`config.mk`:
```
export PLATFORM = asap7
export DESIGN_NAME = register_file
export DESIGN_NICKNAME = d
export VERILOG_FILES = /design/src/rtl/register_file.sv
export SDC_FILE = /design/constraint.sdc
export NUM_CORES = 1
export LEC_CHECK = 0
export ABC_AREA = 1
export BUFFER_PORTS_ARGS = -buffer_cell BUFx2_ASAP7_75t_R
export CAP_MARGIN = 20
export CORE_MARGIN = 1
export CORE_UTILIZATION = 60
export CORNER = TC
export CTS_CLUSTER_DIAMETER = 40
export CTS_CLUSTER_SIZE = 40
export DETAILED_ROUTE_END_ITERATION = 10
export PLACE_DENSITY = 0.82
export SLEW_MARGIN = 40
export SYNTH_ARGS = -nofsm -noshare
export SYNTH_HDL_FRONTEND = slang
export SYNTH_SLANG_ARGS = --single-unit
```
`constraint.sdc`:
```
# times in ps, capacitances in fF
create_clock -name clk -period 1116 [get_ports clk]
set_input_delay 334.8 -clock clk [delete_from_list [all_inputs] [get_ports clk]]
set_output_delay 334.8 -clock clk [all_outputs]
set_load 1 [all_outputs]
```
`src/rtl/register_file.sv`:
```
// Eight-entry register file with two write ports, write-through bypass on both read ports,
// and a push/pop stack pointer with a sticky under/overflow flag.
module register_file #(
  parameter int unsigned   W       = 16,
  parameter int unsigned   N       = 8,
  parameter int unsigned   AW      = 3,
  parameter logic [W-1:0]  SP_INIT = 'h0FFF
) (
  input  logic          clk,
  input  logic          rst,
  input  logic [AW-1:0] rs_addr,
  input  logic [AW-1:0] rt_addr,
  output logic [W-1:0]  rs_data,
  output logic [W-1:0]  rt_data,
  input  logic          wb_en,
  input  logic [AW-1:0] wb_addr,
  input  logic [W-1:0]  wb_data,
  input  logic          wb2_en,
  input  logic [AW-1:0] wb2_addr,
  input  logic [W-1:0]  wb2_data,
  input  logic [1:0]    sp_op,
  output logic [W-1:0]  sp_addr,
  output logic [W-1:0]  sp,
  output logic          stack_err
);

  localparam logic [1:0] OpPush = 2'b01;
  localparam logic [1:0] OpPop  = 2'b10;

  logic [W-1:0] regs_q [N];
  logic [W-1:0] sp_q, sp_d;
  logic         err_q, err_d;

  // Port B is written last so it wins on an address collision.
  always_ff @(posedge clk or posedge rst) begin
    if (rst) begin
      for (int i = 0; i < N; i++) begin
        regs_q[i] <= '0;
      end
    end else begin
      if (wb_en) regs_q[wb_addr] <= wb_data;
      if (wb2_en) regs_q[wb2_addr] <= wb2_data;
    end
  end

  always_comb begin
    rs_data = regs_q[rs_addr];
    if (wb_en && (wb_addr == rs_addr)) rs_data = wb_data;
    if (wb2_en && (wb2_addr == rs_addr)) rs_data = wb2_data;
  end

  always_comb begin
    rt_data = regs_q[rt_addr];
    if (wb_en && (wb_addr == rt_addr)) rt_data = wb_data;
    if (wb2_en && (wb2_addr == rt_addr)) rt_data = wb2_data;
  end

  // Push addresses the current slot; pop addresses the slot above it.
  always_comb begin
    sp_d    = sp_q;
    err_d   = err_q;
    sp_addr = sp_q;
    unique case (sp_op)
      OpPush: begin
        sp_d = sp_q - W'(1);
        if (sp_q == '0) err_d = 1'b1;
      end
      OpPop: begin
        sp_addr = sp_q + W'(1);
        sp_d    = sp_q + W'(1);
        if (sp_q == SP_INIT) err_d = 1'b1;
      end
      default: ;
    endcase
  end

  always_ff @(posedge clk or posedge rst) begin
    if (rst) begin
      sp_q  <= SP_INIT;
      err_q <= 1'b0;
    end else begin
      sp_q  <= sp_d;
      err_q <= err_d;
    end
  end

  assign sp        = sp_q;
  assign stack_err = err_q;

endmodule

```
==> flow_summary.toml <==
[global_route]
grtUsageTotal_pct = 17.00
grt_pass1_wl_mm = 7.936
grt_start_max_net_pins = 104
first_global_vias = 13570
grt_overflow = 0

[hold_path]
holdPathEnd = "stack_err$_DFFE_PP0P_"
hold_class = "reg -> reg"
whs_path_depth = 1
hold_path.startpoint = "stack_err$_DFFE_PP0P_"

[setup_path]
cp.arrival_ps = 662
start_kind = "primary input"
r2r-end = "sp[7]$_DFFE_PP1P_"
path_class = "in -> out"
path_max_fanout = 36
cpMaxStageDelayCell = "BUFx2"
rrSetupSlack_ps = 823
cp_common_cell = "BUFx2"
max_stage_delay_ps = 80
crit_chain = "BUFx2 -> NOR2x1 -> OAI21x1 -> NOR2x2 -> INVx3 -> OA21x2 -> AOI21x1 -> BUFx2"
crit_required_ps = 781
endpoint_kind = "primary output"
reg2reg_depth = 7
timing.rr.start = "sp[0]$_DFFE_PP1P_"

[placed_design]
portBuffers = 114
dpl.hpwl_mm = 3.463
dp_cells = 1747
gp_congestion = 0.6006

[sta]
tns_ps = 0
rsz0062_at_grt = "no"
fin_crit_sh_pct = 89.31
finalMaxSlewViolations = 0
worstMarginPinSlew_ps = 181.6
fmax_mhz = 1003
layout_min_cycle_time_ps = 996.7
setup_viol = 0
max_slew_margin_pct = 43.25
finalClockSkew_ps = 6.308
final-hold-violation-count = 0

[floorplanning]
die_width_um = 19.45
chipHeight_um = 19.45
rows = 64
ios = 115
core_area_um2 = 300.5
die-area_um2 = 378.1
start_util_pct = 60.77

[clocking]
cts_sinks = 145
cts_hold_buf = 0
cts_setup_buffers = 0
clock_latency_ps = 91
path_clk_slew_ps = 16
clock-root-buffer = "BUFx4"
htree_levels = 4
cts_tree = "built"
cts_resized = 0
numCtsBuffers = 17
cts_buffer_depth = 2

[synth]
ys_ff_latch = 145
yosys_most_used_dff = "DFFASRHQNx1"
synth.avg_cell_area_um2 = 0.1232
yosysSeqAreaShare_pct = 30.10
yosysMostFrequentCell = "AO21x1"
netlist_top_cells_area = "DFFASRHQNx1, AO21x1, OAI21x1, AO221x1, AND3x1"
yosys-top-cells-count = "AO21x1, INVx1, DFFASRHQNx1"
syn_area_um2 = 182.6
yosys.area.top_type_share_pct = 30.10
yosysWarnings = 1
ys_types = 38
synthCells = 1482
ys_async_sr_fraction_pct = 100.0
yosys.area.top_type = "DFFASRHQNx1"

[power_and_ir_drop]
switching_power_uw = 224.1
p_int_uw = 367.5
p_clk_share_pct = 26.1
vdd_drop_max_v = 0.001170
power_frac_seq_pct = 34.6
p_per_area_nw_per_um2 = 2999
p_leak_uw = 0.1366
comb_power_share_pct = 39.3
swShare_pct = 37.88

[routing]
vias = 15580
drc = 0
firstDrtPassIters = 5
drt_iter0_drc = 547
drt_wl_total_mm = 5.408
drt.antenna.violating_nets = 0
wl_per_cell_um = 3.038
viasPerCell = 8.755

[outcome]
status = "finished, final reports clean"

[finish]
n_antenna_cell = 0
layout-drive-gt1-share_pct = 25.12
fillers = 1624
layout.nets = 1690
area_growth_pct = 8.049
final_cells = 1780

[run]
drv_cap = 0
-- critical path: cells and delay by family --
family / cells / cell delay (ps)
compound gates: 3 / 75
buf+inv: 3 / 154
simple gates: 2 / 75
-- power by group through the flow --
stage | Combinational, µW | Sequential [µW] | Clock, µW
global route | 241 | 207 | 158
finish | 233 | 205 | 154
detailed placement | 228 | 207 | 0
floorplan | 195 | 198 | 0
global placement | 225 | 206 | 0
CTS | 229 | 204 | 153
-- area by class of cell --
type | instances | area [µm²] | area share (%)
timing repair buffer | 133 | 10.98 | 5.565
clock inverter | 6 | 0.4957 | 0.2513
tie | 145 | 6.342 | 3.215
clock buffer | 25 | 4.782 | 2.424
sequential | 145 | 54.97 | 27.86
tap | 128 | 3.732 | 1.892
multi-input combinational | 1000 | 106.6 | 54.05
inverter | 198 | 9.360 | 4.744
-- registers in the layout, summed over array words and instances (netlist names) --
signal and flops:
sp 16, stack_err 1, regs_q 128
-- logic make-up (layout without fill, tap and decap cells) --
| logic type | after synthesis | count (layout) | synth area share (%) |
|---|---|---|---|
| AOI/OAI and AO/OA | 575 | 575 | 35.70 |
| and+or+nand+nor | 413 | 413 | 21.63 |
| buffers and inverters | 336 | 362 | 11.47 |
| DFF | 145 | 145 | 30.10 |
| xor gates and xnor gates | 12 | 12 | 1.070 |
| other | 1 | 145 | 0.02395 |
-- metal layers --
layer | part of all wire (%) | routed length (µm) | global-route usage, % | up-vias
M1 | - | - | - | 5271
M2 | 27 | 1487 | 37.66 | 8172
M3 | 49 | 2661 | 35.18 | 1901
M4 | 19 | 1053 | 6.260 | 232
M5 | 3.7 | 198 | 3.778 | 8
M6 | 0.15 | 8 | 0 | 0
M7 | 0 | 0 | 0 | -
-- layout by cell type, fill, tap and decap left out, types with 7 or more instances in the layout --
cell / instances
AND2x2: 50
AND3x1: 116
AO21x1: 199
AO221x1: 76
AO221x2: 40
AOI211x1: 9
AOI21x1: 51
BUFx10: 21
BUFx2: 115
BUFx3: 12
DFFASRHQNx1: 145
INVx1: 171
INVx2: 14
INVx3: 7
INVx4: 12
NAND2x1: 72
NAND2x2: 17
NAND3x1: 11
NOR2x1: 109
NOR2x2: 21
OA21x2: 80
OAI21x1: 98
OAI22x1: 17
OR3x1: 10
TIEHIx1: 145
XOR2x2: 8
-- stage by stage --
step	setup WS [ps]	instance area (µm²)	total power, µW	hold WS, ps	utilization (%)
6_report	119.3	197.3	591.7	55.36	65.66
5_1_grt	116.3	197.3	605.4	57.70	65.66
4_1_cts	132.3	196.4	586.2	55.85	65.37
3_5_place_dp	132.7	191.1	435.0	55.73	63.62
3_3_place_gp	132.0	190.8	431.8	55.76	63.49
2_1_floorplan	210.7	188.9	393.3	53.55	-
-- how the worst max path moves through the flow --
stage / from / to / slack (ps) / cells after the start
floorplan: rst / sp[0]$_DFFE_PP1P_ / 211 / 1
global placement: rt_addr[0] / rt_data[1] / 132 / 8
detailed placement: rt_addr[0] / rt_data[1] / 133 / 8
CTS: rt_addr[0] / rt_data[3] / 132 / 8
global route: rt_addr[0] / rt_data[1] / 116 / 8
finish: rt_addr[0] / rt_data[3] / 119 / 8
Power figures use the tool's default switching activity.
